Note: the PDK is modified. The flow below ran on IHP SG13G2 with a modified .lib file, in which the cells' delays, pin capacitances and power were randomly rescaled. The results are therefore not those of the original IHP SG13G2. The other PDK files (.lef, .gds, wire RC) are unchanged.

## src/rtl/apb_master_bridge.sv

```systemverilog
// APB3/APB4 requester: converts a valid/ready request into one APB SETUP/ACCESS transfer
// and returns the outcome (data, slave error, timeout or decode error) on a valid/ready response.
`timescale 1ns/1ps
module apb_master_bridge #(
  parameter int unsigned NO_OF_SLAVES    = 1,
  parameter int unsigned ADDRESS_WIDTH   = 32,
  parameter int unsigned DATA_WIDTH      = 32,
  parameter int unsigned SLAVE_SPAN_LOG2 = 12,
  parameter int unsigned TIMEOUT_CYCLES  = 16
) (
  input  logic                       pclk,
  input  logic                       preset,
  input  logic                       req_valid,
  output logic                       req_ready,
  input  logic                       req_write,
  input  logic [ADDRESS_WIDTH-1:0]   req_addr,
  input  logic [DATA_WIDTH-1:0]      req_wdata,
  input  logic [DATA_WIDTH/8-1:0]    req_strb,
  input  logic [2:0]                 req_prot,
  output logic                       rsp_valid,
  input  logic                       rsp_ready,
  output logic [DATA_WIDTH-1:0]      rsp_rdata,
  output logic                       rsp_slverr,
  output logic                       rsp_timeout,
  output logic                       rsp_decerr,
  output logic [NO_OF_SLAVES-1:0]    pselx,
  output logic                       penable,
  output logic                       pwrite,
  output logic [ADDRESS_WIDTH-1:0]   paddr,
  output logic [DATA_WIDTH-1:0]      pwdata,
  output logic [DATA_WIDTH/8-1:0]    pstrb,
  output logic [2:0]                 pprot,
  input  logic                       pready,
  input  logic [DATA_WIDTH-1:0]      prdata,
  input  logic                       pslverr
);

  localparam int unsigned STRB_WIDTH = DATA_WIDTH / 8;

  localparam logic [1:0] ST_IDLE   = 2'd0;
  localparam logic [1:0] ST_SETUP  = 2'd1;
  localparam logic [1:0] ST_ACCESS = 2'd2;
  localparam logic [1:0] ST_RESP   = 2'd3;

  // Counter value on the last tolerated wait edge; one more pready=0 edge aborts.
  localparam logic [7:0] WAIT_LAST = 8'(TIMEOUT_CYCLES - 1);

  logic [1:0]               r_state;
  logic [1:0]               w_state_next;
  logic                     r_req_ready;
  logic [7:0]               r_wait_cnt;

  logic [NO_OF_SLAVES-1:0]  r_pselx;
  logic                     r_penable;
  logic                     r_pwrite;
  logic [ADDRESS_WIDTH-1:0] r_paddr;
  logic [DATA_WIDTH-1:0]    r_pwdata;
  logic [STRB_WIDTH-1:0]    r_pstrb;
  logic [2:0]               r_pprot;

  logic                     r_rsp_valid;
  logic [DATA_WIDTH-1:0]    r_rsp_rdata;
  logic                     r_rsp_slverr;
  logic                     r_rsp_timeout;
  logic                     r_rsp_decerr;

  logic                     w_accept;
  logic                     w_dec_ok;
  logic                     w_done;
  logic                     w_expire;
  logic                     w_rsp_fire;
  logic [ADDRESS_WIDTH-1:0] w_index;
  logic [NO_OF_SLAVES-1:0]  w_sel;

  // req_ready is registered and only high in IDLE, so it doubles as the IDLE qualifier.
  assign w_accept   = req_valid & r_req_ready;
  assign w_index    = req_addr >> SLAVE_SPAN_LOG2;
  assign w_dec_ok   = (w_index < ADDRESS_WIDTH'(NO_OF_SLAVES));
  assign w_done     = (r_state == ST_ACCESS) & pready;
  assign w_expire   = (r_state == ST_ACCESS) & ~pready & (r_wait_cnt == WAIT_LAST);
  assign w_rsp_fire = r_rsp_valid & rsp_ready;

  always_comb begin
    w_sel = '0;
    for (int unsigned k = 0; k < NO_OF_SLAVES; k++) begin
      w_sel[k] = (w_index == ADDRESS_WIDTH'(k));
    end
  end

  always_comb begin
    w_state_next = r_state;
    case (r_state)
      ST_IDLE: begin
        if (w_accept) begin
          w_state_next = w_dec_ok ? ST_SETUP : ST_RESP;
        end
      end
      ST_SETUP:  w_state_next = ST_ACCESS;
      ST_ACCESS: begin
        if (w_done || w_expire) begin
          w_state_next = ST_RESP;
        end
      end
      ST_RESP: begin
        if (w_rsp_fire) begin
          w_state_next = ST_IDLE;
        end
      end
      default:   w_state_next = ST_IDLE;
    endcase
  end

  always_ff @(posedge pclk or posedge preset) begin
    if (preset) begin
      r_state     <= ST_IDLE;
      r_req_ready <= 1'b0;
      r_wait_cnt  <= '0;
    end else begin
      r_state     <= w_state_next;
      r_req_ready <= (w_state_next == ST_IDLE);
      if (r_state != ST_ACCESS) begin
        r_wait_cnt <= '0;
      end else if (!pready) begin
        r_wait_cnt <= r_wait_cnt + 8'd1;
      end
    end
  end

  // APB outputs keep their last values between transfers; only pselx/penable return to 0.
  always_ff @(posedge pclk or posedge preset) begin
    if (preset) begin
      r_pselx   <= '0;
      r_penable <= 1'b0;
      r_pwrite  <= 1'b0;
      r_paddr   <= '0;
      r_pwdata  <= '0;
      r_pstrb   <= '0;
      r_pprot   <= '0;
    end else begin
      if (w_accept && w_dec_ok) begin
        r_pselx  <= w_sel;
        r_pwrite <= req_write;
        r_paddr  <= req_addr;
        r_pwdata <= req_write ? req_wdata : '0;
        r_pstrb  <= req_write ? req_strb : '0;
        r_pprot  <= req_prot;
      end else if (w_done || w_expire) begin
        r_pselx <= '0;
      end
      if (r_state == ST_SETUP) begin
        r_penable <= 1'b1;
      end else if (w_done || w_expire) begin
        r_penable <= 1'b0;
      end
    end
  end

  always_ff @(posedge pclk or posedge preset) begin
    if (preset) begin
      r_rsp_valid   <= 1'b0;
      r_rsp_rdata   <= '0;
      r_rsp_slverr  <= 1'b0;
      r_rsp_timeout <= 1'b0;
      r_rsp_decerr  <= 1'b0;
    end else if (w_accept && !w_dec_ok) begin
      r_rsp_valid   <= 1'b1;
      r_rsp_rdata   <= '0;
      r_rsp_slverr  <= 1'b1;
      r_rsp_timeout <= 1'b0;
      r_rsp_decerr  <= 1'b1;
    end else if (w_done) begin
      r_rsp_valid   <= 1'b1;
      r_rsp_rdata   <= r_pwrite ? '0 : prdata;
      r_rsp_slverr  <= pslverr;
      r_rsp_timeout <= 1'b0;
      r_rsp_decerr  <= 1'b0;
    end else if (w_expire) begin
      r_rsp_valid   <= 1'b1;
      r_rsp_rdata   <= '0;
      r_rsp_slverr  <= 1'b1;
      r_rsp_timeout <= 1'b1;
      r_rsp_decerr  <= 1'b0;
    end else if (w_rsp_fire) begin
      r_rsp_valid   <= 1'b0;
    end
  end

  assign req_ready   = r_req_ready;
  assign rsp_valid   = r_rsp_valid;
  assign rsp_rdata   = r_rsp_rdata;
  assign rsp_slverr  = r_rsp_slverr;
  assign rsp_timeout = r_rsp_timeout;
  assign rsp_decerr  = r_rsp_decerr;
  assign pselx       = r_pselx;
  assign penable     = r_penable;
  assign pwrite      = r_pwrite;
  assign paddr       = r_paddr;
  assign pwdata      = r_pwdata;
  assign pstrb       = r_pstrb;
  assign pprot       = r_pprot;

endmodule

```

## config.mk

```make
export PLATFORM = ihp-sg13g2
export DESIGN_NAME = apb_master_bridge
export DESIGN_NICKNAME = d
export VERILOG_FILES = /design/src/rtl/apb_master_bridge.sv
export SDC_FILE = /design/constraint.sdc
export NUM_CORES = 1
export LEC_CHECK = 0
export ABC_AREA = 1
export BUFFER_PORTS_ARGS = -buffer_cell sg13g2_buf_2
export CORE_MARGIN = 24
export CORE_UTILIZATION = 51
export CTS_CLUSTER_SIZE = 6
export DETAILED_ROUTE_END_ITERATION = 6
export LIB_FILES = /design/modified/sg13g2_stdcell_typ_1p20V_25C.lib
export PLACE_DENSITY_LB_ADDON = 0.12
export SYNTH_ARGS = -nofsm -noshare
export SYNTH_HDL_FRONTEND = slang
export SYNTH_SLANG_ARGS = --single-unit
```

## constraint.sdc

```tcl
create_clock -name pclk -period 3.48 [get_ports pclk]
set_input_delay 0.522 -clock pclk [delete_from_list [all_inputs] [get_ports pclk]]
set_output_delay 0.522 -clock pclk [all_outputs]
set_load 0.02 [all_outputs]
```

## ihp-sg13g2_excerpts/config.mk

```make
# From ihp-sg13g2/config.mk (excerpt)
# A value set with ?= is a default, which the design's own settings replace.
export DONT_USE_CELLS += \
sg13g2_lgcp_1 \
sg13g2_sighold \
sg13g2_slgcp_1 \
sg13g2_dfrbp_2
export CORE_MARGIN ?= 17.5
export PLACE_DENSITY ?= 0.65
export MIN_ROUTING_LAYER    ?= Metal2
export MAX_ROUTING_LAYER    ?= Metal5
```

## ihp-sg13g2_excerpts/tech.lef

```lef
# From ihp-sg13g2/lef/sg13g2_tech.lef (excerpt)
LAYER Metal1
  TYPE ROUTING ;
  DIRECTION HORIZONTAL ;
  PITCH 0.42 ;
  WIDTH 0.16 ;
END Metal1
LAYER Metal2
  TYPE ROUTING ;
  DIRECTION VERTICAL ;
  PITCH 0.48 ;
  WIDTH 0.20 ;
END Metal2
LAYER Metal3
  TYPE ROUTING ;
  DIRECTION HORIZONTAL ;
  PITCH 0.42 ;
  WIDTH 0.20 ;
END Metal3
LAYER Metal4
  TYPE ROUTING ;
  DIRECTION VERTICAL ;
  PITCH 0.48 ;
  WIDTH 0.20 ;
END Metal4
LAYER Metal5
  TYPE ROUTING ;
  DIRECTION HORIZONTAL ;
  PITCH 0.42 ;
  WIDTH 0.20 ;
END Metal5
# From ihp-sg13g2/lef/sg13g2_stdcell.lef (excerpt)
SITE CoreSite
  CLASS CORE ;
  SIZE 0.48 BY 3.78 ;
END CoreSite
```

## ihp-sg13g2_excerpts/setRC.tcl

```tcl
# From ihp-sg13g2/setRC.tcl (excerpt)
# kohm/um and pF/um, for estimates until the routed wires are extracted.
set_layer_rc -layer Metal2 -resistance 2.53519E-03 -capacitance 1.69121E-04
set_layer_rc -layer Metal3 -resistance 1.54329E-03 -capacitance 1.82832E-04
set_layer_rc -layer Metal4 -resistance 6.31424E-04 -capacitance 1.66454E-04
set_layer_rc -layer Metal5 -resistance 6.84051E-04 -capacitance 8.57431E-05
set_wire_rc -signal -resistance 2.07259E-03 -capacitance 1.73072E-04
set_wire_rc -clock -resistance 2.48603E-03 -capacitance 1.44812E-04
```

## ihp-sg13g2_excerpts/modified/cells.lib

```liberty
/* modified .lib: these are not the original PDK's values */
/* An excerpt, not the whole library; the values are the modified ones that the flow read. It holds,
   for a selection of cell families, the type with the most instances after synthesis. It also
   covers part of the worst setup path after layout. Delay tables are given for some arcs of that
   path, cut to the rows and columns near its slews and loads. The other tables are samples, cut to
   their first index points. Other cells, attributes and tables are omitted. */
/* /design/modified/sg13g2_stdcell_typ_1p20V_25C.lib (modified) */
library (sg13g2_stdcell_typ_1p20V_25C) {
  delay_model : table_lookup;
  capacitive_load_unit (1,pf);
  leakage_power_unit : "1pW";
  time_unit : "1ns";
  voltage_unit : "1V";
  input_threshold_pct_fall : 50;
  input_threshold_pct_rise : 50;
  nom_voltage : 1.2;
  output_threshold_pct_fall : 50;
  output_threshold_pct_rise : 50;
  slew_lower_threshold_pct_fall : 20;
  slew_lower_threshold_pct_rise : 20;
  slew_upper_threshold_pct_fall : 80;
  slew_upper_threshold_pct_rise : 80;
  power_lut_template (POWER_7x7ds1) {
    variable_1 : input_transition_time;
    variable_2 : total_output_net_capacitance;
  }
  lu_table_template (TIMING_DELAY_7x7ds1) {
    variable_1 : input_net_transition;
    variable_2 : total_output_net_capacitance;
  }
  power_lut_template (passive_POWER_7x1ds1) {
    variable_1 : input_transition_time;
  }
  cell (sg13g2_a21oi_1) {
    area : 9.072;
    cell_leakage_power : 105.319;
    pin (Y) {
      direction : "output";
      function : "!((A1*A2)+B1)";
      timing () {
        related_pin : "A1";
        timing_sense : negative_unate;
        timing_type : combinational;
        cell_rise (TIMING_DELAY_7x7ds1) {
          index_1 ("0.0186, 0.0966, 0.174");
          index_2 ("0.001, 0.0234, 0.039");
          values ( \
            "0.0333062, 0.126879, 0.190803", \
            "0.0515799, 0.149925, 0.214149", \
            "0.061583, 0.169301, 0.234343" \
          );
        }
      }
    }
    pin (A1) {
      direction : "input";
      capacitance : 0.00265225;
    }
    pin (A2) {
      direction : "input";
      capacitance : 0.00268355;
    }
    pin (B1) {
      direction : "input";
      capacitance : 0.0025329;
    }
  }
  cell (sg13g2_and2_1) {
    area : 9.072;
    cell_leakage_power : 99.0792;
    pin (X) {
      direction : "output";
      function : "(A*B)";
      timing () {
        related_pin : "A";
        timing_sense : positive_unate;
        timing_type : combinational;
        cell_rise (TIMING_DELAY_7x7ds1) {
          index_1 ("0.0186, 0.0966, 0.174");
          index_2 ("0.001, 0.0234, 0.039");
          values ( \
            "0.0503861, 0.102662, 0.135877", \
            "0.0748503, 0.127866, 0.161023", \
            "0.0909044, 0.144548, 0.177876" \
          );
        }
      }
    }
    pin (A) {
      direction : "input";
      capacitance : 0.00302565;
    }
    pin (B) {
      direction : "input";
      capacitance : 0.00301798;
    }
  }
  cell (sg13g2_buf_1) {
    area : 7.2576;
    pin (X) {
      direction : "output";
      function : "A";
      timing () {
        related_pin : "A";
        timing_sense : positive_unate;
        timing_type : combinational;
        cell_rise (TIMING_DELAY_7x7ds1) {
          index_1 ("0.0186, 0.0966, 0.174, 0.3294");
          index_2 ("0.039, 0.0648");
          values ( \
            "0.130291, 0.189272", \
            "0.158157, 0.217046", \
            "0.175761, 0.234749", \
            "0.201873, 0.260594" \
          );
        }
      }
    }
    pin (A) {
      direction : "input";
      capacitance : 0.00201442;
    }
  }
  cell (sg13g2_buf_8) {
    area : 23.5872;
    cell_leakage_power : 928.205;
    pin (X) {
      direction : "output";
      function : "A";
    }
    pin (A) {
      direction : "input";
      capacitance : 0.00762354;
    }
  }
  cell (sg13g2_dfrbpq_1) {
    area : 48.9888;
    cell_leakage_power : 372.677;
    pin (Q) {
      direction : "output";
      function : "IQ";
      timing () {
        related_pin : "CLK";
        timing_sense : non_unate;
        timing_type : rising_edge;
        cell_rise (TIMING_DELAY_7x7ds1) {
          index_1 ("0.0186, 0.0966");
          index_2 ("0.001, 0.0234");
          values ( \
            "0.162564, 0.230418", \
            "0.201638, 0.27009" \
          );
        }
      }
    }
    pin (CLK) {
      direction : "input";
      capacitance : 0.00307434;
      internal_power () {
        rise_power (passive_POWER_7x1ds1) {
          index_1 ("0.0186, 0.0966");
          values ( \
            "0.0199947, 0.0192955" \
          );
        }
      }
    }
    pin (D) {
      direction : "input";
      capacitance : 0.00157578;
    }
    pin (RESET_B) {
      direction : "input";
      capacitance : 0.00564619;
    }
    ff (IQ,IQN) {
      clear : "RESET_B'";
      clocked_on : "CLK";
      next_state : "D";
    }
  }
  cell (sg13g2_inv_1) {
    area : 5.4432;
    cell_leakage_power : 68.6735;
    pin (Y) {
      direction : "output";
      function : "!(A)";
      timing () {
        related_pin : "A";
        timing_sense : negative_unate;
        timing_type : combinational;
        cell_rise (TIMING_DELAY_7x7ds1) {
          index_1 ("0.0186, 0.0966, 0.174");
          index_2 ("0.001, 0.0234");
          values ( \
            "0.0176856, 0.0730113", \
            "0.0342567, 0.109546", \
            "0.042535, 0.138486" \
          );
        }
        cell_fall (TIMING_DELAY_7x7ds1) {
          index_1 ("0.0186, 0.0966");
          index_2 ("0.001, 0.0234");
          values ( \
            "0.0171001, 0.0620475", \
            "0.0341284, 0.101351" \
          );
        }
      }
      internal_power () {
        related_pin : "A";
        rise_power (POWER_7x7ds1) {
          index_1 ("0.0186, 0.0966, 0.174");
          index_2 ("0.001, 0.0234");
          values ( \
            "0.00282417, 0.00363171", \
            "0.00282333, 0.00318218", \
            "0.0031646, 0.00307858" \
          );
        }
      }
    }
    pin (A) {
      direction : "input";
      capacitance : 0.00255203;
    }
  }
  cell (sg13g2_inv_2) {
    area : 7.2576;
    pin (Y) {
      direction : "output";
      function : "!(A)";
      timing () {
        related_pin : "A";
        timing_sense : negative_unate;
        timing_type : combinational;
        cell_fall (TIMING_DELAY_7x7ds1) {
          index_1 ("0.0186, 0.0966, 0.174");
          index_2 ("0.001, 0.0468, 0.078");
          values ( \
            "0.0148804, 0.0616335, 0.0912942", \
            "0.0294276, 0.100834, 0.133334", \
            "0.0369475, 0.130023, 0.168226" \
          );
        }
      }
    }
    pin (A) {
      direction : "input";
      capacitance : 0.00505064;
    }
  }
  cell (sg13g2_nand2_1) {
    area : 7.2576;
    cell_leakage_power : 67.4338;
    pin (Y) {
      direction : "output";
      function : "!(A*B)";
      timing () {
        related_pin : "A";
        timing_sense : negative_unate;
        timing_type : combinational;
        cell_fall (TIMING_DELAY_7x7ds1) {
          index_1 ("0.0966, 0.174");
          index_2 ("0.001, 0.0234, 0.039");
          values ( \
            "0.0381105, 0.119231, 0.165727", \
            "0.0473563, 0.144863, 0.194537" \
          );
        }
      }
    }
    pin (A) {
      direction : "input";
      capacitance : 0.00366513;
    }
    pin (B) {
      direction : "input";
      capacitance : 0.00378221;
    }
  }
  cell (sg13g2_nor2_1) {
    area : 7.2576;
    cell_leakage_power : 116.093;
    pin (Y) {
      direction : "output";
      function : "!(A+B)";
      timing () {
        related_pin : "A";
        timing_sense : negative_unate;
        timing_type : combinational;
        cell_rise (TIMING_DELAY_7x7ds1) {
          index_1 ("0.0186, 0.0966");
          index_2 ("0.001, 0.0234");
          values ( \
            "0.0255882, 0.105479", \
            "0.0400225, 0.124464" \
          );
        }
      }
      internal_power () {
        related_pin : "B";
        rise_power (POWER_7x7ds1) {
          index_1 ("0.0186, 0.0966, 0.174");
          index_2 ("0.001, 0.0234");
          values ( \
            "0.00307025, 0.00364451", \
            "0.0029556, 0.00329636", \
            "0.00316739, 0.00326596" \
          );
        }
      }
    }
    pin (A) {
      direction : "input";
      capacitance : 0.00264539;
    }
    pin (B) {
      direction : "input";
      capacitance : 0.00253958;
    }
  }
  cell (sg13g2_o21ai_1) {
    area : 9.072;
    cell_leakage_power : 110.177;
    pin (Y) {
      direction : "output";
      function : "!((A1+A2)*B1)";
      timing () {
        related_pin : "A1";
        timing_sense : negative_unate;
        timing_type : combinational;
        cell_rise (TIMING_DELAY_7x7ds1) {
          index_1 ("0.0186, 0.0966");
          index_2 ("0.001, 0.0234, 0.039");
          values ( \
            "0.0621626, 0.207973, 0.307815", \
            "0.0886739, 0.23811, 0.338215" \
          );
        }
      }
    }
    pin (A1) {
      direction : "input";
      capacitance : 0.00414701;
    }
    pin (A2) {
      direction : "input";
      capacitance : 0.00410894;
    }
    pin (B1) {
      direction : "input";
      capacitance : 0.00394784;
    }
  }
  cell (sg13g2_or2_1) {
    area : 9.072;
    cell_leakage_power : 109.15;
    pin (X) {
      direction : "output";
      function : "(A+B)";
      timing () {
        related_pin : "A";
        timing_sense : positive_unate;
        timing_type : combinational;
        cell_rise (TIMING_DELAY_7x7ds1) {
          index_1 ("0.0186, 0.0966, 0.174");
          index_2 ("0.001, 0.0234, 0.039");
          values ( \
            "0.0428387, 0.0929792, 0.125988", \
            "0.0710831, 0.121621, 0.154671", \
            "0.0892977, 0.140497, 0.173515" \
          );
        }
      }
    }
    pin (A) {
      direction : "input";
      capacitance : 0.00325875;
    }
    pin (B) {
      direction : "input";
      capacitance : 0.0030322;
    }
  }
}
```

The following results are with the modified .lib, not the original.
# After elaboration in Yosys (flattened, before gate mapping)
# Index checks and enable logic that the tools add are counted.
[op_classes]
add_sub_neg = 1
n_mul = 0
div = 0
order_cmp = 1
eq_ne = 6
shifts = 0
n_mux = 28
bitwise = 6
reduce_logical = 11
[ops]
columns = ["op", "count"]
rows = [
  ["two-way mux 32 bit", 5],
  ["logical NOT 32 bit", 1],
  ["less-than comparator 20 x 1 -> 1 bit (second input constant)", 1],
  ["two-way mux 8 bit", 2],
  ["two-way mux 1 bit", 15],
  ["adder 8 x 1 -> 8 bit (second input constant)", 1],
  ["== test 8 x 4 -> 1 bit (second input constant)", 1],
  ["two-way mux 2 bit", 4],
  ["case mux 2 bit (4 select lines)", 1],
  ["AND 1 bit", 5],
  ["== test 2 bit (second input constant)", 2],
  ["logical NOT 2 bit", 2],
  ["two-way mux 4 bit", 1],
  ["nonzero test 2 bit", 2],
  ["nonzero test 4 bit", 1],
  ["nonzero test 3 bit", 1],
  ["== test 2 x 1 -> 1 bit (second input constant)", 1],
  ["logical AND 1 bit", 2],
  ["inequality test 2 x 1 -> 1 bit (second input constant)", 1],
  ["inequality test 2 bit (second input constant)", 1],
  ["logical NOT 1 bit", 1],
  ["logical OR 1 bit", 1],
  ["NOT 1 bit", 1],
]
[totals]
ff_bits = 121
latchBits = 0
ram_bits = 0
romBits = 0
inputBits = 110
output_inout_bits = 111
word_cells = 68
n_memories = 0

# Depth between registers and ports, before layout
[logic_depth]
depth_word = 7
mapped_depth = 11
depth_no_buf = 9

# Least setup slack after synthesis
# OpenSTA, ideal clock, no wires.
[synth_timing]
path_type = "input port to flip-flop"
start = "input req_addr[18]"
end = "register r_paddr[0], in the netlist paddr[0]"
setup_time_ns = 0.122
arrival_time_ns = 0.961
t_required_ns = 3.358
path_slack_ns = 2.398
path_stages = 10
path_buffers = 3
cell_sequence = "nor2_1 > nand2_1 > nor2_2 > nand2_2 > nor3_2 > buf_8 > buf_16 > buf_16 > nor2_2 > a21oi_2"
[synth_via]
elab_chain_len = 2
[synth_rtl]
columns = ["element", "line_no", "rtl"]
rows = [
  ["from (decl)", "16", "input logic [ADDRESS_WIDTH-1:0] req_addr,"],
  ["less-than comparator 20 x 1 -> 1 bit", "78", "assign w_dec_ok = (w_index < ADDRESS_WIDTH'(NO_OF_SLAVES));"],
  ["logical AND 1 bit", "140", "if (w_accept && w_dec_ok) begin"],
  ["to (signal assigned)", "143", "r_paddr <= req_addr;"],
  ["to (decl)", "56", "logic [ADDRESS_WIDTH-1:0] r_paddr;"],
]
# Every way passes these cells.
# A chain may end at the register's enable or synchronous reset.

# Final worst setup path
[layout_timing]
start = "input pready"
end = "register r_rsp_rdata[4], in the netlist rsp_rdata[4]"
[layout_via]
elab_chain_len = 4
[layout_rtl]
columns = ["element", "line_no", "rtl"]
rows = [
  ["from (decl)", "33", "input logic pready,"],
  ["NOT 1 bit", "80", "assign w_expire = (r_state == ST_ACCESS) & ~pready & (r_wait_cnt == WAIT_LAST);"],
  ["AND 1 bit (2 in series)", "80", ""],
  ["nonzero test 3 bit (no line)", "n/a", ""],
  ["to (signal assigned)", "173", "r_rsp_rdata <= r_pwrite ? '0 : prdata;"],
  ["to (decl)", "62", "logic [DATA_WIDTH-1:0] r_rsp_rdata;"],
]
# Parallel ways exist; a longest one is shown, timed or not.

# Use of the excerpt's cells after synthesis
[synth_cell_usage]
columns = ["cell", "count", "total_area_um2"]
rows = [
  ["dfrbpq_1", 121, 5927.6],
  ["inv_1", 98, 533.4],
  ["nor2_1", 74, 537.1],
  ["a21oi_1", 42, 381.0],
  ["and2_1", 38, 344.7],
  ["buf_8", 16, 377.4],
  ["nand2_1", 16, 116.1],
  ["buf_1", 3, 21.8],
  ["inv_2", 3, 21.8],
  ["o21ai_1", 1, 9.1],
  ["or2_1", 1, 9.1],
  ["types not in the excerpt (14)", 177, 1953.5],
  ["total", 590, 10232.6],
]

# Cell delays on the worst setup path of the routed design
# Loads are pin plus wire capacitance. Wire resistance can move a delay away from a plain table lookup.
[layout_path_start]
path_type = "input port to flip-flop"
port_arrival_ns = 0.5220
[layout_path_arcs]
columns = ["cell", "pins", "edges", "input_wire_delay_ns", "in_slew_ns", "output_load_pF", "cell_delay_ns"]
rows = [
  ["buf_2", "A -> X", "rise -> rise", 0.0001, 0.0002, 0.0246, 0.0681],
  ["inv_1", "A -> Y", "rise -> fall", 0.0004, 0.0485, 0.0093, 0.0433],
  ["nor2_2", "A -> Y", "fall -> rise", 0.0001, 0.0336, 0.0164, 0.0554],
  ["inv_2", "A -> Y", "rise -> fall", 0.0002, 0.0540, 0.0115, 0.0347],
  ["nor2_2", "B -> Y", "fall -> rise", 0.0001, 0.0247, 0.0239, 0.0630],
  ["buf_1", "A -> X", "rise -> rise", 0.0002, 0.0700, 0.0442, 0.1599],
  ["buf_1", "A -> X", "rise -> rise", 0.0008, 0.1516, 0.0521, 0.2003],
  ["buf_1", "A -> X", "rise -> rise", 0.0002, 0.1777, 0.0407, 0.1802],
  ["nand2_1", "A -> Y", "rise -> fall", 0.0003, 0.1406, 0.0064, 0.0650],
  ["nor2_1", "A -> Y", "fall -> rise", 0.0001, 0.0478, 0.0038, 0.0411],
  ["nor2_1", "A -> Y", "rise -> fall", 0.0000, 0.0368, 0.0031, 0.0222],
  ["inv_1", "A -> Y", "fall -> rise", 0.0000, 0.0145, 0.0033, 0.0223],
]
[layout_path_end]
arrival_time_ns = 1.4800
t_required_ns = 3.6344
path_slack_ns = 2.1543

The following results are with the modified .lib, not the original.
==> flow_summary.ini <==
[grt]
grt_max_degree = 17
grt-busiest-layer = Metal2
use_metal2_pct = 21.1
grt_overflow = 0
track_usage_pct = 8.71
grt_pass1_vias = 4967
grtUsagemetal3_pct = 14.4
metal4_usage_pct = 0
grt_pass1_wl_um = 35000
antenna_found_initial = 0

[power]
powerDensity_nw_per_um2 = 588
static-leakage-power_nw = 399
irDropWorstVdd_v = 0.00861
finalPower_mw = 8.00

[worst_setup_path]
required_ns = 3.63
crit_buf_inv = 7
crit_fanout = 8
path_cells = buf_2 -> inv_1 -> nor2_2 -> inv_2 -> nor2_2 -> buf_1 -> buf_1 -> buf_1 -> nand2_1 -> nor2_1 -> nor2_1 -> inv_1
crit_family = buffers and inverters
cp_slowest_cell = buf_1
cp.arrival_ns = 1.48
slowest_delay_ns = 0.20
endpoint_kind = flip-flop
crit_path_frequent_cell = buf_1
start_kind = input port
path_class = input port to flip-flop

[clocking]
clkLatencyLatePin_ns = 0.27
cts_root_buffer = buf_8
clk_path_buf_depth = 3
htree_levels = 5
cts_inserted_buffers = 49
holdBufCountCts = 0
cts_sinks = 121
post-cts-setup-buffers = 0
cts_resized = 0
clk_pin_slew_ns = 0.02
cts_tree = built

[routing]
dr_total_vias = 4612
wirelength_um = 23400
dr_wl_metal3_um = 10800
drc = 0
drt_pass1_iterations = 4
first_iter_violations = 208
wl_metal4_um = 134
ant_nets = 0
vias_per_cell = 5.15
drt-wirelength-per-cell_um = 26.1
wl_metal2_um = 12400

[synthesis]
synthesis.nets = 700
syn-cell-area_um2 = 10200
synth_largest_area_cell = dfrbpq_1
synthDominantCellAreaShare_pct = 57.9
netlist_instances = 590
yosysUniqueCellTypes = 25
synth_seq_cells = 121
yosysWarnings = 1
yosysSeqAreaShare_pct = 57.9
synth_area_leaders = dfrbpq_1, nor2_1, nor2b_1
syn_avg_cell_area_um2 = 17.3

[finish]
area.sequential_um2 = 5930
multi_input_area_um2 = 3080
nNetsFinal = 1000
fin_area_um2 = 13600
drive_above_1_share_pct = 37.3
fillers = 890
syn2layout_area_growth_pct = 33.1
diodes = 0

[min_path]
hold_path.class = flip-flop to flip-flop

[die]
die_y_um = 190
design.core.area_um2 = 19300
num_io_pins = 221
taps = 0
num_rows = 36
die_w_um = 190
initial_core_util_pct = 53.1
dieArea_um2 = 36000

[sta]
max_clock_freq_mhz = 754
tns_ns = 0
period_minus_slack_ns = 1.33
rsz0062_at_grt = false
drv_fanout = 1
max-slew-margin-rel_pct = 91.7
hold_violations = 0
worstMarginPinSlew_ns = 0.208
finalMaxSlewViolations = 0
setup_viol = 0
fin_crit_sh_pct = 38.1
fin_skew_ns = 0.00441

[outcome]
violations = max-fanout violations
outcome = complete, but fails checks

[placed_design]
globalplace.congestion = 0.593
post_dp_cell_area_um2 = 12000
hpwl_um = 18900
port-buffer-count = 220

[job]
drv_cap = 0
==> routing by layer <==
metal | vias up | share of wire, %
Metal1 | 2505 | -
Metal2 | 2087 | 53
Metal3 | 20 | 46
Metal4 | 0 | 0.57
Metal5 | - | 0
==> kinds of logic after synthesis <==
family | Yosys count | synth area share [%]
flip-flops | 121 | 57.9
buffers and inverters | 134 | 12.0
AO/OA/AOI/OAI | 74 | 7.67
AND/OR/NAND/NOR | 261 | 22.4
==> final timing paths <==
kind / startpoint / end / slack, ns / cells after the start
worst max-delay path: pready / rsp_rdata[4]$_DFFE_PP0P_ / 2.15 / 12
worst min-delay path: paddr[17]$_DFFE_PP0P_ / paddr[17]$_DFFE_PP0P_ / 0.25 / 1
worst max register to register: r_state[0]$_DFF_PP0_ / rsp_rdata[4]$_DFFE_PP0P_ / 2.22 / 12
worst min register to register: paddr[17]$_DFFE_PP0P_ / paddr[17]$_DFFE_PP0P_ / 0.25 / 1
max in group asynchronous: preset / pprot[1]$_DFFE_PP0P_ / 2.22 / 6
min in group asynchronous: preset / rsp_rdata[30]$_DFFE_PP0P_ / 0.52 / 2
==> cell usage after synthesis <==
master      n
inv_4       2
nand2_2    12
buf_1       3
buf_8      16
buf_2       3
o21ai_1     1
nor3_2      3
inv_1      98
buf_4       6
nor3_1     33
a21oi_1    42
nor2_2     21
nor2b_1    59
a22oi_1    15
and2_1     38
nand2b_1    2
nand3b_1    1
dfrbpq_1  121
nand2_1    16
or2_1       1
nor2_1     74
a21oi_2    16
nor2b_2     1
buf_16      3
inv_2       3
==> metrics by stage <==
| stage | worst slack (ns) | hold WS (ns) | util (%) | cells |
|---|---|---|---|---|
| 2_1_floorplan | 0.749 | 0.248 | - | 590 |
| 5_1_grt | 2.06 | 0.255 | 70.7 | 895 |
| 6_report | 2.15 | 0.247 | 70.7 | 895 |
| 3_5_place_dp | 1.86 | 0.243 | 62.4 | 839 |
| 4_1_cts | 2.15 | 0.248 | 70.7 | 895 |
| 3_3_place_gp | 1.91 | 0.244 | 62.4 | 839 |
==> area by class of cell <==
| cell class | instances | share of cell area [%] |
|---|---|---|
| inverters | 103 | 4.24 |
| clock buffers | 56 | 11.8 |
| multi-input cells | 335 | 22.6 |
| flip-flops and latches | 121 | 43.5 |
| repair buffers | 280 | 17.9 |
==> registers in the layout (all words and copies together) (netlist names) <==
name,count
penable,1
rsp_valid,1
rsp_timeout,1
rsp_slverr,1
pwrite,1
rsp_decerr,1
paddr,32
pselx,1
r_state,2
req_ready,1
pstrb,4
pprot,3
r_wait_cnt,8
rsp_rdata,32
pwdata,32
==> placed cells by master (no fill, tap or decap), drive strengths merged <==
cell type / instances
a22oi: 15
nor3: 36
nor2b: 60
nand3b: 1
or2: 1
dfrbpq: 121
nor2: 95
nand2: 28
a21oi: 58
buf: 336
nand2b: 2
o21ai: 1
and2: 38
inv: 103
==> power breakdown <==
part / internal [mW] / total, mW / switching [mW]
registers: 3.94 / 4.01 / 0.0691
logic: 0.434 / 0.845 / 0.411
clock network: 2.63 / 3.15 / 0.522
(Power assumes the default switching activity.)
